===== src/rtl/uart_tx_port_pkg.sv =====
// uart_tx_port_pkg
// Shared definitions for the UART transmitter peripheral: register offsets
// (decoded from Address[3:2]), STATUS bit positions and the frame-engine
// state enumeration.
package uart_tx_port_pkg;

  // Register offsets, Address[3:2]
  localparam logic [1:0] UART_TXDATA = 2'd0;
  localparam logic [1:0] UART_STATUS = 2'd1;
  localparam logic [1:0] UART_DIV    = 2'd2;
  localparam logic [1:0] UART_RSVD   = 2'd3;

  // STATUS bit positions
  localparam int unsigned STAT_BUSY    = 0;
  localparam int unsigned STAT_FULL    = 1;
  localparam int unsigned STAT_EMPTY   = 2;
  localparam int unsigned STAT_OVF     = 3;
  localparam int unsigned STAT_CNT_LSB = 4;

  // Frame engine states
  typedef enum logic [1:0] {
    ST_IDLE  = 2'd0,
    ST_START = 2'd1,
    ST_DATA  = 2'd2,
    ST_STOP  = 2'd3
  } frame_state_e;

endpackage


===== src/rtl/uart_tx_port_if.sv =====
// uart_tx_port_if
// Data-bus link between the memory map decoder (master) and the UART
// transmitter (slave).
//   Address  : byte address, only [3:2] decoded by the UART
//   DataIn   : write data from the processor
//   DataOut  : read data back toward the decoder
//   Select   : chip select
//   MemWrite : write strobe
//   MemRead  : read strobe
interface uart_tx_port_if #(
  parameter int DATA_LENGTH = 32
);
  logic [DATA_LENGTH-1:0] Address;
  logic [DATA_LENGTH-1:0] DataIn;
  logic [DATA_LENGTH-1:0] DataOut;
  logic                   Select;
  logic                   MemWrite;
  logic                   MemRead;

  modport master (
    output Address, DataIn, Select, MemWrite, MemRead,
    input  DataOut
  );

  modport slave (
    input  Address, DataIn, Select, MemWrite, MemRead,
    output DataOut
  );
endinterface


===== src/rtl/uart_tx_fifo.sv =====
// uart_tx_fifo
// Synchronous FIFO with fall-through read data.
//   clk, rst : clock, asynchronous active-high reset
//   push/din : write request and data (dropped when full)
//   pop/dout : read request and head-of-queue data (ignored when empty)
//   full, empty, count : occupancy, all registered-state derived
module uart_tx_fifo #(
  parameter int WIDTH = 8,
  parameter int DEPTH = 4
) (
  input  logic                       clk,
  input  logic                       rst,
  input  logic                       push,
  input  logic [WIDTH-1:0]           din,
  input  logic                       pop,
  output logic [WIDTH-1:0]           dout,
  output logic                       full,
  output logic                       empty,
  output logic [$clog2(DEPTH):0]     count
);
  localparam int AW = $clog2(DEPTH);
  localparam int CW = AW + 1;
  localparam logic [CW-1:0] FULL_CNT = CW'(DEPTH);

  logic [WIDTH-1:0] mem [DEPTH];
  logic [AW-1:0]    wr_ptr;
  logic [AW-1:0]    rd_ptr;
  logic             do_push;
  logic             do_pop;

  assign full    = (count == FULL_CNT);
  assign empty   = (count == '0);
  assign do_push = push & ~full;
  assign do_pop  = pop & ~empty;
  assign dout    = mem[rd_ptr];

  always_ff @(posedge clk) begin
    if (do_push) mem[wr_ptr] <= din;
  end

  always_ff @(posedge clk or posedge rst) begin
    if (rst) begin
      wr_ptr <= '0;
      rd_ptr <= '0;
      count  <= '0;
    end else begin
      if (do_push) wr_ptr <= wr_ptr + 1'b1;
      if (do_pop)  rd_ptr <= rd_ptr + 1'b1;
      case ({do_push, do_pop})
        2'b10:   count <= count + 1'b1;
        2'b01:   count <= count - 1'b1;
        default: count <= count;
      endcase
    end
  end
endmodule


===== src/rtl/uart_tx_port.sv =====
// uart_tx_port
// Memory-mapped 8N1 UART transmitter. Bytes written to TXDATA are queued
// in a small FIFO and serialized on tx at DIV clock cycles per bit.
//   clk, rst : clock, asynchronous active-high reset
//   bus      : data-bus slave (Address/DataIn/DataOut/Select/MemWrite/MemRead)
//   tx       : serial line, idle high, registered
//   busy     : frame in progress or FIFO not empty
module uart_tx_port
  import uart_tx_port_pkg::*;
#(
  parameter int          DATA_LENGTH = 32,
  parameter int          FIFO_DEPTH  = 4,
  parameter logic [15:0] DIV_RST     = 16'd16
) (
  input  logic           clk,
  input  logic           rst,
  uart_tx_port_if.slave  bus,
  output logic           tx,
  output logic           busy
);
  localparam int CW = $clog2(FIFO_DEPTH) + 1;

  logic                   wr_en;
  logic                   rd_en;
  logic [1:0]             reg_sel;
  logic                   push;
  logic                   pop;
  logic [7:0]             fifo_dout;
  logic                   full;
  logic                   empty;
  logic [CW-1:0]          count;
  logic                   overflow;
  logic [15:0]            div_reg;
  logic [DATA_LENGTH-1:0] rd_data;

  frame_state_e state;
  logic [7:0]   shift;
  logic [15:0]  div_q;
  logic [15:0]  baud_cnt;
  logic [2:0]   bit_idx;
  logic         baud_done;

  // Address bits outside [3:2] and the upper write-data bits are not decoded.
  logic unused_bus;
  assign unused_bus = ^{bus.Address[DATA_LENGTH-1:4], bus.Address[1:0],
                        bus.DataIn[DATA_LENGTH-1:16]};

  assign wr_en   = bus.Select & bus.MemWrite;
  assign rd_en   = bus.Select & bus.MemRead;
  assign reg_sel = bus.Address[3:2];
  assign push    = wr_en && (reg_sel == UART_TXDATA);

  assign baud_done = (baud_cnt == '0);
  // Pop whenever the engine can start a frame this edge: from IDLE, or at
  // the end of STOP so consecutive frames abut.
  assign pop = ~empty & ((state == ST_IDLE) | ((state == ST_STOP) & baud_done));
  assign busy = (state != ST_IDLE) | ~empty;

  uart_tx_fifo #(
    .WIDTH (8),
    .DEPTH (FIFO_DEPTH)
  ) u_fifo (
    .clk   (clk),
    .rst   (rst),
    .push  (push),
    .din   (bus.DataIn[7:0]),
    .pop   (pop),
    .dout  (fifo_dout),
    .full  (full),
    .empty (empty),
    .count (count)
  );

  // Registers: overflow sticky, DIV with 0 coerced to 1
  always_ff @(posedge clk or posedge rst) begin
    if (rst) begin
      overflow <= 1'b0;
      div_reg  <= DIV_RST;
    end else begin
      if (push && full)
        overflow <= 1'b1;
      else if (wr_en && (reg_sel == UART_STATUS) && bus.DataIn[STAT_OVF])
        overflow <= 1'b0;
      if (wr_en && (reg_sel == UART_DIV))
        div_reg <= (bus.DataIn[15:0] == 16'd0) ? 16'd1 : bus.DataIn[15:0];
    end
  end

  // Frame engine
  always_ff @(posedge clk or posedge rst) begin
    if (rst) begin
      state    <= ST_IDLE;
      tx       <= 1'b1;
      shift    <= '0;
      div_q    <= DIV_RST;
      baud_cnt <= '0;
      bit_idx  <= '0;
    end else begin
      case (state)
        ST_IDLE: begin
          tx <= 1'b1;
          if (pop) begin
            shift    <= fifo_dout;
            div_q    <= div_reg;
            baud_cnt <= div_reg - 16'd1;
            tx       <= 1'b0;
            state    <= ST_START;
          end
        end
        ST_START: begin
          if (baud_done) begin
            baud_cnt <= div_q - 16'd1;
            bit_idx  <= '0;
            tx       <= shift[0];
            state    <= ST_DATA;
          end else begin
            baud_cnt <= baud_cnt - 16'd1;
          end
        end
        ST_DATA: begin
          if (baud_done) begin
            baud_cnt <= div_q - 16'd1;
            if (bit_idx == 3'd7) begin
              tx    <= 1'b1;
              state <= ST_STOP;
            end else begin
              bit_idx <= bit_idx + 3'd1;
              shift   <= shift >> 1;
              tx      <= shift[1];
            end
          end else begin
            baud_cnt <= baud_cnt - 16'd1;
          end
        end
        ST_STOP: begin
          if (baud_done) begin
            if (pop) begin
              shift    <= fifo_dout;
              div_q    <= div_reg;
              baud_cnt <= div_reg - 16'd1;
              tx       <= 1'b0;
              state    <= ST_START;
            end else begin
              tx    <= 1'b1;
              state <= ST_IDLE;
            end
          end else begin
            baud_cnt <= baud_cnt - 16'd1;
          end
        end
        default: begin
          tx    <= 1'b1;
          state <= ST_IDLE;
        end
      endcase
    end
  end

  // Read mux, zero when not selected for read
  always_comb begin
    rd_data = '0;
    if (rd_en) begin
      case (reg_sel)
        UART_STATUS: begin
          rd_data[STAT_BUSY]            = busy;
          rd_data[STAT_FULL]            = full;
          rd_data[STAT_EMPTY]           = empty;
          rd_data[STAT_OVF]             = overflow;
          rd_data[STAT_CNT_LSB +: CW]   = count;
        end
        UART_DIV: rd_data[15:0] = div_reg;
        default:  rd_data = '0;
      endcase
    end
  end

  assign bus.DataOut = rd_data;
endmodule


===== src/flat_wrapper.sv =====
// flat-port wrapper written by rule: the top's interface ports become plain ports
module uart_tx_port_flat import uart_tx_port_pkg::*;
#(
  parameter int          DATA_LENGTH = 32,
  parameter int          FIFO_DEPTH  = 4,
  parameter logic [15:0] DIV_RST     = 16'd16
)
  (clk, rst, tx, busy, bus_Address, bus_DataIn, bus_Select, bus_MemWrite, bus_MemRead, bus_DataOut);
  uart_tx_port_if #(.DATA_LENGTH(DATA_LENGTH)) bus_i ();
  input  logic clk;
  input  logic rst;
  output logic tx;
  output logic busy;
  input wire logic [$bits(bus_i.Address)-1:0] bus_Address;
  input wire logic [$bits(bus_i.DataIn)-1:0] bus_DataIn;
  input wire logic [$bits(bus_i.Select)-1:0] bus_Select;
  input wire logic [$bits(bus_i.MemWrite)-1:0] bus_MemWrite;
  input wire logic [$bits(bus_i.MemRead)-1:0] bus_MemRead;
  output wire logic [$bits(bus_i.DataOut)-1:0] bus_DataOut;
  assign bus_i.Address = bus_Address;
  assign bus_i.DataIn = bus_DataIn;
  assign bus_i.Select = bus_Select;
  assign bus_i.MemWrite = bus_MemWrite;
  assign bus_i.MemRead = bus_MemRead;
  assign bus_DataOut = bus_i.DataOut;
  uart_tx_port #(.DATA_LENGTH(DATA_LENGTH), .FIFO_DEPTH(FIFO_DEPTH), .DIV_RST(DIV_RST)) u_core (.clk(clk), .rst(rst), .bus(bus_i), .tx(tx), .busy(busy));
endmodule

===== config.mk =====
export PLATFORM = ihp-sg13g2
export DESIGN_NAME = uart_tx_port_flat
export DESIGN_NICKNAME = d
export VERILOG_FILES = /design/src/rtl/uart_tx_port_pkg.sv /design/src/rtl/uart_tx_port_if.sv /design/src/rtl/uart_tx_fifo.sv /design/src/rtl/uart_tx_port.sv /design/src/flat_wrapper.sv
export SDC_FILE = /design/constraint.sdc
export NUM_CORES = 1
export LEC_CHECK = 0
export BUFFER_PORTS_ARGS = -buffer_cell sg13g2_buf_2
export CAP_MARGIN = 10
export CELL_PAD_IN_SITES_DETAIL_PLACEMENT = 1
export CELL_PAD_IN_SITES_GLOBAL_PLACEMENT = 1
export CORE_UTILIZATION = 42
export DETAILED_ROUTE_END_ITERATION = 12
export PLACE_DENSITY_LB_ADDON = 0.12
export RECOVER_POWER = 25
export SYNTH_ARGS = -nofsm -noshare
export SYNTH_HDL_FRONTEND = slang
export SYNTH_SLANG_ARGS = --single-unit

===== constraint.sdc =====
create_clock -name clk -period 1.55 [get_ports clk]
set_input_delay 0.0775 -clock clk [delete_from_list [all_inputs] [get_ports clk]]
set_output_delay 0.0775 -clock clk [all_outputs]
set_load 0.01 [all_outputs]

; After elaboration in Yosys (flattened, before gate mapping)
; Memories as Yosys holds them, arrays and structs flattened.
; Cells that the tools add are included.
[word_totals]
regBits = 70
mem_bits_rw = 32
in_bits = 69
output_inout_bits = 34
elab_cells = 105
memories = 1
[classes]
reduce_logical = 22
bitwise_logic = 10
eq_ne = 15
muxes = 38
n_addsub = 8
[memory_table]
columns = name, depth, word_bits, read_ports, rd_clocked_by_memory_dff, write_ports, line
row1 = u_core.u_fifo.mem, 4, 8, 1, 0, 1, uart_tx_fifo.sv:25  ; logic [WIDTH-1:0] mem [DEPTH];
[ops]
columns = operator, count
row1 = 2-to-1 mux 16 bit, 7
row2 = case mux 16 bit (3 select lines), 1
row3 = subtractor 16 x 1 -> 16 bit (second input constant), 3
row4 = logical NOT 16 bit, 2
row5 = 2-to-1 mux 8 bit, 4
row6 = case mux 16 bit (2 select lines), 1
row7 = case mux 8 bit (3 select lines), 1
row8 = case mux 7 bit (2 select lines), 1
row9 = case mux 3 bit (2 select lines), 2
row10 = 2-to-1 mux 1 bit, 10
row11 = 2-to-1 mux 2 bit, 5
row12 = nonzero test 2 bit, 5
row13 = 2-to-1 mux 3 bit, 3
row14 = 2-to-1 mux 9 bit, 1
row15 = == test 2 bit (second input constant), 4
row16 = != test 2 x 1 -> 1 bit (second input constant), 4
row17 = case mux 2 bit (4 select lines), 1
row18 = AND reduction 4 bit, 2
row19 = adder 3 x 1 -> 3 bit (second input constant), 2
row20 = bitwise AND 1 bit, 6
row21 = == test 2 x 1 -> 1 bit (second input constant), 3
row22 = == test 3 bit (second input constant), 2
row23 = logical AND 1 bit, 5
row24 = AND reduction 5 bit, 1
row25 = other kinds (12), 17

; Depth between registers and ports, before layout
; Gate-level depths: netlist of run 1.
[logic_depth]
ltp_word = 7
mapped_depth = 9
depth_no_buf = 6

; Modules after synthesis
; Synthesis of run 1 repeated with hierarchy kept, for this count alone.
[unflattened]
cells_unflattened = 682
hier_area_um2 = 11380.1
[by_module_without_submodules]
columns = mod, seq_area_each_um2, cells_each, n_inst, area_each_um2
row1 = uart_tx_port, 3086.3, 559, 1, 8086.9
row2 = uart_tx_fifo, 1910.6, 123, 1, 3293.1

; Worst setup path before layout of run 1
; OpenSTA, ideal clock, no wires.
[synth_path]
kind = flip-flop to flip-flop
from = reg u_core.baud_cnt[0]
to = reg u_core.shift[1]
arrival_ns = 1.487
n_path_buf = 3
setup_slack_ns = -0.055
setup_time_ns = 0.118
required_time_ns = 1.432
path_stages_with_launch = 10
period_less_slack_ns = 1.605
cell_sequence = dfrbpq_1 buf_16 nor4_2 nand4_1 or2_2 buf_1 a21oi_1 o21ai_1 buf_4 mux2_1
[synth_via]
elab_chain_cells = 7
elab_cells_between_ends = 10
classes_between = eq/ne (2) / mux (3) / bitwise (3) / reduce/logical (2)
[synth_rtl]
columns = element, line
row1 = from (decl), uart_tx_port.sv:39  ; logic [15:0] baud_cnt;
row2 = from (signal assigned), uart_tx_port.sv:105  ; baud_cnt <= div_reg - 16'd1;
row3 = from (signal assigned), uart_tx_port.sv:112  ; baud_cnt <= div_q - 16'd1;
row4 = from (signal assigned), uart_tx_port.sv:117  ; baud_cnt <= baud_cnt - 16'd1;
row5 = logical NOT 16 bit *, uart_tx_port.sv:53  ; assign baud_done = (baud_cnt == '0);
row6 = bitwise AND 1 bit, uart_tx_port.sv:56  ; assign pop = ~empty & ((state == ST_IDLE) | ((state == ST_STOP) & baud_done));
row7 = bitwise OR 1 bit, uart_tx_port.sv:56
row8 = bitwise AND 1 bit, uart_tx_port.sv:56
row9 = 2-to-1 mux 8 bit (2 in series), --
row10 = case mux 8 bit (3 select lines), --
row11 = to (signal assigned), uart_tx_port.sv:103  ; shift <= fifo_dout;
row12 = to (signal assigned), uart_tx_port.sv:128  ; shift <= shift >> 1;
row13 = to (signal assigned), uart_tx_port.sv:138  ; shift <= fifo_dout;
row14 = to (decl), uart_tx_port.sv:37  ; logic [7:0] shift;
; Mark *: on every way between the ends. The rest lies on a longest branch, timed or not. The select of a mux whose other input is x is not followed.
; A chain may end at the register's enable or synchronous reset.

; Worst setup path in the final report of run 1
[layout_path]
from = in bus_Address[2]
to = out bus_DataOut[10]
[layout_via]
elab_chain_cells = 3
[layout_rtl]
columns = element, line
row1 = from (decl), flat_wrapper.sv:14  ; input wire logic [$bits(bus_i.Address)-1:0] bus_Address;
row2 = == test 2 bit, uart_tx_port.sv:163  ; case (reg_sel)
row3 = 2-to-1 mux 9 bit, uart_tx_port.sv:163
row4 = 2-to-1 mux 16 bit, uart_tx_port.sv:162  ; if (rd_en) begin
row5 = to (decl), flat_wrapper.sv:19  ; output wire logic [$bits(bus_i.DataOut)-1:0] bus_DataOut;
; No other way between the ends.

==> flow_metrics.tcl, run 1 <==
set metrics [dict create \
    status "finished, violations left" \
    violations "max-fanout violations" \
    reg2reg_depth 8 \
    yosysWarnings 1 \
    finalCritPeriodShare_pct 94.3 \
    r2r_slack_ns 0.09 \
    dp.cells 717 \
    clockRootBuffer "buf_8" \
    reg2reg_to "u_core.baud_cnt[1]" \
    timing.fmax_ghz 0.684 \
    dp_hpwl_um 17800 \
    syn_inst 614 \
    min_path_cells 2 \
    synth_top_area_share_pct 46.4 \
    place.gp.congestion 0.494 \
    min_to "u_core.u_fifo.mem[2][5]" \
    drt_iter0_drc 290 \
    crit_fanout 8 \
    insertion_delay_ns 0.31 \
    die_h_um 195 \
    areaGrowthSynthToFinish_pct 19.0 \
    fin_skew_ns 0.0187 \
    power.leakage_nw 790 \
    slew_viol_final 0 \
    slowest_stage "dlygate4sd3_1" \
    yosysSeqAreaShare_pct 46.4 \
    nets 840 \
    cap_violations 0 \
    r2r_start "u_core.baud_cnt[1]" \
    synthFlopType "dfrbpq_1" \
    post-route-min-period_ns 1.46 \
    min-delay-path-class "input pin to flop" \
    grt_max_degree 17 \
    p_total_mw 10.9 \
    drtPass1Iterations 4 \
    clk_pin_slew_ns 0.03 \
    start_kind "input pin" \
    ir_worst_vdd_mv 7.43 \
    htreeDepth 4 \
    ios 103 \
    cts_max_path_buffers 2 \
    ys_top_cells_by_area "dfrbpq_1, mux2_1, o21ai_1" \
    hold_ws_ns 0.0198 \
    grt_overflow 0 \
    die_w_um 195 \
    min_from "bus_DataIn[5]" \
    grt_antenna_before_repair 0 \
    grt_first_pass_wirelength_um 35600 \
    cp_top_family "buffers and inverters" \
    cp.arrival_ns 1.38 \
    largest_register_ff_count 32 \
    tapCellCount 0 \
    synth.largest_area_cell "dfrbpq_1" \
    hold_viol_final 0 \
    drv_fanout 1 \
    layout_common_cells "dfrbpq_1, buf_1, mux2_1" \
    relSlewSlack_pct 87.9 \
    top_register "u_core.u_fifo.mem" \
    netlist_area_um2 10800 \
    initial_core_util_pct 42.5 \
    synth_seq_cells 102 \
    num_vias 4888 \
    ant_nets 0 \
    cts_buffers 17 \
    worstPathRequired_ns 1.47 \
    diodes 0 \
    syn_area_per_cell_um2 17.6 \
    die-area_um2 38100 \
    core_um2 25400 \
    worstMarginPinSlew_ns 0.303 \
    via_per_inst 6.27 \
    cts_tree "done" \
    routed_wirelength_um 23300 \
    drive_gt1_share_pct 12.6 \
    final_common_cell "dfrbpq_1" \
    setup_viol 0 \
    wire_per_inst_um 29.9 \
    grt_pass1_vias 5098 \
    worstSetupEndpointType "output port" \
    drc_errors 0 \
    grt_util_all_layers_pct 8.08 \
    io_buffers 40 \
    cp_num_buf_inv 5 \
    powerDensity_nw_per_um2 851 \
    layout.cells.non_filler 779 \
    clock_sinks 102 \
    critPathMaxStageDelay_ns 0.36 \
    yosys.cell_types.count 38 \
    worstSetupPathType "input pin to output port" \
    path_cells "dlygate4sd3_1 > buf_2 > nor2b_1 > buf_1 > and3_1 > buf_1 > and2_1 > buf_2" \
    rows 42 \
    rsz0062_at_grt "true" \
]
## how the worst max path moves through the flow
stage                                 startpoint              end  slack [ns]  cells after the start
after global routing      u_core.u_fifo.count[1]   bus_DataOut[0]       -0.04                      8
after floorplan               u_core.baud_cnt[0]  u_core.shift[1]      0.0004                      9
after global placement        u_core.baud_cnt[2]  u_core.shift[4]        0.04                      7
final                             bus_Address[2]  bus_DataOut[10]        0.09                      8
after CTS                 u_core.u_fifo.count[1]   bus_DataOut[0]       0.002                      8
after detailed placement      u_core.baud_cnt[2]  u_core.shift[7]      0.0002                      7
## cell families after synthesis
kind of cell              synth area share [%]
AOI/OAI and AO/OA                         10.2
and+or+nand+nor                           16.7
other                                    0.135
buffers and inverters                     6.19
muxes                                     15.5
DFF                                       46.4
xor gates and xnor gates                  4.98
## final cells by class
class	instances	area, um^2
fill	1681	12500
multi-input combinational	430	5150
sequential	102	5000
timing repair buffer	156	1440
clock buffer	17	749
tie	48	348
inverter	16	87.1
clock inverter	10	54.4
## Yosys cell counts, types with 16 or more instances
cell type / number
dfrbpq_1: 102
mux2_1: 74
buf_1: 57
o21ai_1: 52
nor2_1: 49
nand2_1: 40
a21oi_1: 27
xnor2_1: 23
and2_1: 21
nor3_1: 20
inv_1: 16
## metal layers
layer | vias up | wire, um | track usage [%]
Metal1 | 2517 | - | -
Metal2 | 2294 | 13500 | 21.6
Metal3 | 77 | 9410 | 11.8
Metal4 | 0 | 394 | 0.0232
Metal5 | - | 0 | 0
## where the power goes
part / internal (mW) / switching (mW)
clock network: 1.57 / 0.798
registers: 5.05 / 0.617
logic: 1.52 / 1.36
## through the flow
| step | area, um^2 | util, % | setup slack [ns] | TNS [ns] |
|---|---|---|---|---|
| after floorplan | 11100 | - | 0.000395 | 0 |
| after global placement | 11500 | 45.4 | 0.0371 | 0 |
| after detailed placement | 11500 | 45.4 | 0.000157 | 0 |
| after CTS | 12500 | 49.4 | 0.00206 | 0 |
| after global routing | 12800 | 50.6 | -0.0398 | -0.0912 |
| final | 12800 | 50.6 | 0.0882 | 0 |
## repair_timing
item,4_1_cts,5_1_grt
resized for setup,1,21
setup endpoints to repair,9,52
setup buffers,1,20
endpoints found under the hold margin,15,7
cloned,0,0
hold buffers,12,2
pin swaps,3,15
No activity file was read; power rests on OpenSTA's default activity.
==> inputs of run 2 (changes only) <==
--- a/config.mk
+++ b/config.mk
@@ -5,14 +5,15 @@
 export SDC_FILE = /design/constraint.sdc
 export NUM_CORES = 1
 export LEC_CHECK = 0
-export BUFFER_PORTS_ARGS = -buffer_cell sg13g2_buf_2
 export CAP_MARGIN = 10
 export CELL_PAD_IN_SITES_DETAIL_PLACEMENT = 1
 export CELL_PAD_IN_SITES_GLOBAL_PLACEMENT = 1
-export CORE_UTILIZATION = 42
+export CORE_UTILIZATION = 46
 export DETAILED_ROUTE_END_ITERATION = 12
+export DONT_BUFFER_PORTS = 1
 export PLACE_DENSITY_LB_ADDON = 0.12
 export RECOVER_POWER = 25
+export REMOVE_ABC_BUFFERS = 1
 export SYNTH_ARGS = -nofsm -noshare
 export SYNTH_HDL_FRONTEND = slang
 export SYNTH_SLANG_ARGS = --single-unit
==> flow_metrics.tcl, run 2 (synthesis gave the netlist of run 1 again) <==
set metrics [dict create \
    status "finished, violations left" \
    violations "max-fanout violations" \
    metal4_wirelength_um 433 \
    areaGrowthSynthToFinish_pct 15.4 \
    rows 40 \
    relSlewSlack_pct 84.7 \
    io_buffers 0 \
    clockRootBuffer "buf_8" \
    cts_max_path_buffers 2 \
    crit_fanout 6 \
    die_h_um 188 \
    r2r_slack_ns 0.07 \
    dp.cells 678 \
    min_path_cells 4 \
    placed_area_um2 11200 \
    cts_buffers 17 \
    worstSetupPathType "flop to flop" \
    cp.arrival_ns 1.66 \
    min_to "u_core.div_reg[0]" \
    critPathMaxStageDelay_ns 0.20 \
    final_core_util_pct 53.9 \
    min-delay-path-class "input pin to flop" \
    drtPass1Iterations 4 \
    powerDensity_nw_per_um2 871 \
    die-area_um2 35400 \
    worstMarginPinSlew_ns 0.384 \
    htreeDepth 4 \
    timing.fmax_ghz 0.678 \
    diodes 0 \
    rsz0062_at_grt "true" \
    post-route-min-period_ns 1.48 \
    core_um2 23100 \
    min_from "bus_DataIn[15]" \
    wl_metal2_um 11800 \
    grt_first_pass_wirelength_um 35900 \
    place.gp.congestion 0.557 \
    ant_nets 0 \
    drt_iter0_drc 179 \
    drc_errors 0 \
    grt_max_degree 17 \
    fin_setup_tns_ns 0 \
    clkPwrFrac_pct 21.9 \
    nFillCells 1472 \
    wire_per_inst_um 31.5 \
    layout.cells.non_filler 736 \
    grt_pass1_vias 5115 \
    ir_worst_vdd_mv 9.14 \
    ff_latch_area_um2 5000 \
    worstSetupEndpointType "flop" \
    hold_viol_final 0 \
    finalCritPeriodShare_pct 95.2 \
    dp_hpwl_um 17700 \
    power.leakage_nw 679 \
    initial_core_util_pct 46.7 \
    final_common_cell "dfrbpq_1" \
    fin_skew_ns 0.00393 \
    num_vias 4702 \
    path_cells "nor4_2 > buf_2 > nand4_1 > buf_2 > buf_1 > buf_1 > nor2_2 > buf_8 > nand3_1 > o21ai_1 > nor4_1" \
    insertion_delay_ns 0.30 \
    cts_tree "done" \
    cap_violations 0 \
    p_total_mw 10.8 \
    ios 103 \
    route.metal3.wl_um 10900 \
    slowest_stage "dfrbpq_2" \
    setup_viol 0 \
    netSwitchingPower_mw 2.76 \
    swShare_pct 25.5 \
    layout_common_cells "dfrbpq_1, mux2_1, buf_1" \
    pwr-share-comb_pct 26.0 \
    clk_pin_slew_ns 0.03 \
    grt_antenna_before_repair 0 \
    routed_wirelength_um 23200 \
    reg2reg_depth 11 \
    seq_power_share_pct 52.1 \
    top_register "u_core.u_fifo.mem" \
    die_w_um 188 \
    worstPathRequired_ns 1.73 \
    setup_ws_ns 0.0744 \
    start_kind "flop" \
    multi_input_area_um2 5130 \
    reg2reg_to "u_core.baud_cnt[7]" \
    r2r_start "u_core.baud_cnt[2]" \
    drv_fanout 1 \
    nets 797 \
    via_per_inst 6.39 \
    internal-power_mw 8.08 \
    pre_cts_ws_ns -0.0199 \
    grt_overflow 0 \
    hold_ws_ns 0.0490 \
    largest_register_ff_count 32 \
    grt_util_all_layers_pct 8.88 \
    tapCellCount 0 \
    slew_viol_final 0 \
    design_area_um2 12400 \
    drive_gt1_share_pct 6.79 \
    clock_sinks 102 \
]
[run 2: routing by layer]
layer	vias up	part of all wire, %	global-route usage, %
Metal5	-	0	0
Metal4	0	1.9	0
Metal3	59	47	14.9
Metal2	2221	51	21.3
Metal1	2422	-	-
[run 2: how the worst max path moves through the flow]
| stage | start | end | slack [ns] | depth (start not counted) |
|---|---|---|---|---|
| 2_1_floorplan | u_core.baud_cnt[0] | u_core.u_fifo.rd_ptr[1] | -0.40 | 6 |
| 3_3_place_gp | u_core.baud_cnt[1] | u_core.tx | 0.05 | 7 |
| 3_5_place_dp | u_core.baud_cnt[1] | u_core.bit_idx[1] | -0.02 | 7 |
| 4_1_cts | u_core.baud_cnt[2] | u_core.baud_cnt[9] | 0.004 | 10 |
| 5_1_grt | u_core.baud_cnt[2] | u_core.baud_cnt[1] | -0.003 | 10 |
| 6_report | u_core.baud_cnt[2] | u_core.baud_cnt[7] | 0.07 | 11 |
[run 2: cell type report]
cell class / instances / share of cell area, %
Clock buffer: 17 / 6.02
Clock inverter: 10 / 0.438
Inverter: 16 / 0.700
Multi-Input combinational cell: 430 / 41.2
Sequential cell: 102 / 40.2
Tie cell: 48 / 2.80
Timing Repair Buffer: 113 / 8.63
[run 2: power by group through the flow]
| stage | logic (mW) | clock network [mW] | registers, mW |
|---|---|---|---|
| global placement | 2.64 | 0 | 5.63 |
| detailed placement | 2.73 | 0 | 5.67 |
| CTS | 2.79 | 2.41 | 5.65 |
| finish | 2.81 | 2.38 | 5.65 |
| floorplan | 1.95 | 0 | 5.57 |
| global route | 3.10 | 2.51 | 5.76 |
[run 2: timing repair]
item                                   4_1_cts  5_1_grt
setup buffers                                2        9
endpoints found under the hold margin       51        0
gates resized for setup                      3        7
setup endpoints to repair                    3       44
hold buffers                                20        0
pin swaps                                    2        7
[run 2: critical path: cells and delay by family, from the launching register on]
| family | cells | cell delay, ns |
|---|---|---|
| AO/OA/AOI/OAI | 1 | 0.13 |
| buffers and inverters | 5 | 0.50 |
| flip-flops | 1 | 0.20 |
| AND/OR/NAND/NOR | 5 | 0.53 |
==> inputs of run 3 (changes only) <==
--- a/config.mk
+++ b/config.mk
@@ -11,6 +11,7 @@
 export CORE_UTILIZATION = 46
 export DETAILED_ROUTE_END_ITERATION = 12
 export DONT_BUFFER_PORTS = 1
+export HOLD_SLACK_MARGIN = 0.15
 export PLACE_DENSITY_LB_ADDON = 0.12
 export RECOVER_POWER = 25
 export REMOVE_ABC_BUFFERS = 1
==> flow_metrics.tcl, run 3 (synthesis gave the netlist of run 1 again) <==
set metrics [dict create \
    ios 103 \
    worstSetupEndpointType "flop" \
    rows 40 \
    placed_area_um2 11200 \
    tapCellCount 0 \
    grt_pass1_vias 5139 \
    pre_cts_ws_ns -0.0199 \
    final_common_cell "dfrbpq_1" \
    slew_viol_final 0 \
    dp.cells 678 \
    nFillCells 1467 \
    setup_viol 0 \
    route.metal3.wl_um 10800 \
    fin_setup_tns_ns 0 \
    grt_first_pass_wirelength_um 35900 \
    final_core_util_pct 54.4 \
    via_per_inst 6.36 \
    setup_ws_ns 0.0798 \
    power.leakage_nw 672 \
    io_buffers 0 \
    initial_core_util_pct 46.7 \
    nets 803 \
    cts_tree "done" \
    wl_metal2_um 11700 \
    drtPass1Iterations 4 \
    fin_skew_ns 0.00393 \
    layout_common_cells "dfrbpq_1, mux2_1, buf_1" \
    ir_worst_vdd_mv 9.16 \
    core_um2 23100 \
    clock_sinks 102 \
    routed_wirelength_um 23000 \
    powerDensity_nw_per_um2 866 \
    insertion_delay_ns 0.30 \
    place.gp.congestion 0.557 \
    die_h_um 188 \
    largest_register_ff_count 32 \
    design_area_um2 12600 \
    die_w_um 188 \
    cts_buffers 17 \
    wire_per_inst_um 31.0 \
    grt_max_degree 17 \
    status "finished, violations left" \
    path_cells "nor4_2 > buf_2 > nand4_1 > buf_2 > buf_1 > buf_1 > nor2_2 > buf_8 > nand3_1 > o21ai_1 > nor4_1" \
    drv_fanout 1 \
    rsz0062_at_grt "true" \
    relSlewSlack_pct 84.5 \
    cp_top_family "simple AND/OR/NAND/NOR gates" \
    ant_nets 0 \
    diodes 0 \
    drt_iter0_drc 187 \
    hold_ws_ns 0.195 \
    hold_viol_final 0 \
    layout.cells.non_filler 742 \
    htreeDepth 4 \
    top_register "u_core.u_fifo.mem" \
    start_kind "flop" \
    cp_num_buf_inv 5 \
    min-delay-path-class "input pin to flop" \
    cp.arrival_ns 1.65 \
    clockRootBuffer "buf_8" \
    post-route-min-period_ns 1.47 \
    num_vias 4720 \
    areaGrowthSynthToFinish_pct 16.5 \
    slowest_stage "dfrbpq_2" \
    grt_overflow 0 \
    dp_hpwl_um 17700 \
    cts_max_path_buffers 2 \
    die-area_um2 35400 \
    drc_errors 0 \
    violations "max-fanout violations" \
    ff_latch_area_um2 5000 \
    grt_util_all_layers_pct 8.86 \
    clk_pin_slew_ns 0.03 \
    p_total_mw 10.9 \
    multi_input_area_um2 5140 \
    grt_antenna_before_repair 0 \
    crit_fanout 6 \
    drive_gt1_share_pct 7.01 \
    worstPathRequired_ns 1.73 \
    critPathMaxStageDelay_ns 0.20 \
    worstMarginPinSlew_ns 0.390 \
    finalCritPeriodShare_pct 94.9 \
    cap_violations 0 \
    timing.fmax_ghz 0.680 \
    metal4_wirelength_um 412 \
    worstSetupPathType "flop to flop" \
]
[run 3: cell count changes in the layout (fill, tap and decap cells not counted), sizes merged]
cell,previous run,this run
dlygate4sd3,20,26
[run 3: worst paths after layout]
kind                                          from                      to  slack (ns)  depth (start not counted)
worst min register to register    u_core.div_q[14]        u_core.div_q[14]        0.31                          2
min in group asynchronous                      rst         u_core.div_q[8]        0.39                          2
worst max-delay path            u_core.baud_cnt[2]      u_core.baud_cnt[7]        0.08                         11
max in group asynchronous                      rst         u_core.shift[4]        0.56                          4
worst max register to register  u_core.baud_cnt[2]      u_core.baud_cnt[7]        0.08                         11
worst min-delay path                  bus_MemWrite  u_core.u_fifo.count[1]        0.19                          5
[run 3: per-layer routing]
metal	up-vias	share of wire, %	track usage (%)
Metal4	0	1.8	0
Metal5	-	0	0
Metal3	63	47	14.9
Metal1	2440	-	-
Metal2	2217	51	21.2
[run 3: power breakdown]
group / switching (mW) / internal [mW]
clock network: 0.810 / 1.57
registers: 0.610 / 5.05
logic: 1.36 / 1.48
total: 2.78 / 8.10
[run 3: layout make-up]
cell class              instances  area share [%]
clock buffers                  17            5.97
clock inverters                10           0.433
inverters                      16           0.693
multi-input cells             430            41.0
flip-flops and latches        102            39.8
tie cells                      48            2.77
repair buffers                119            9.38
[run 3: repair_timing]
item / CTS / global route
resized for setup: 3 / 10
hold endpoints to repair: 56 / 0
setup buffers: 2 / 9
pin swaps: 2 / 7
hold buffers: 26 / 0
endpoints found under the setup margin: 3 / 52
[run 3: worst reg2reg max path, stage by stage (launching register included)]
cell and delay (ns):
dfrbpq_2 0.20, nor4_2 0.13, buf_2 0.12, nand4_1 0.11, buf_2 0.12, buf_1 0.07
buf_1 0.08, nor2_2 0.09, buf_8 0.10, nand3_1 0.13, o21ai_1 0.13, nor4_1 0.07
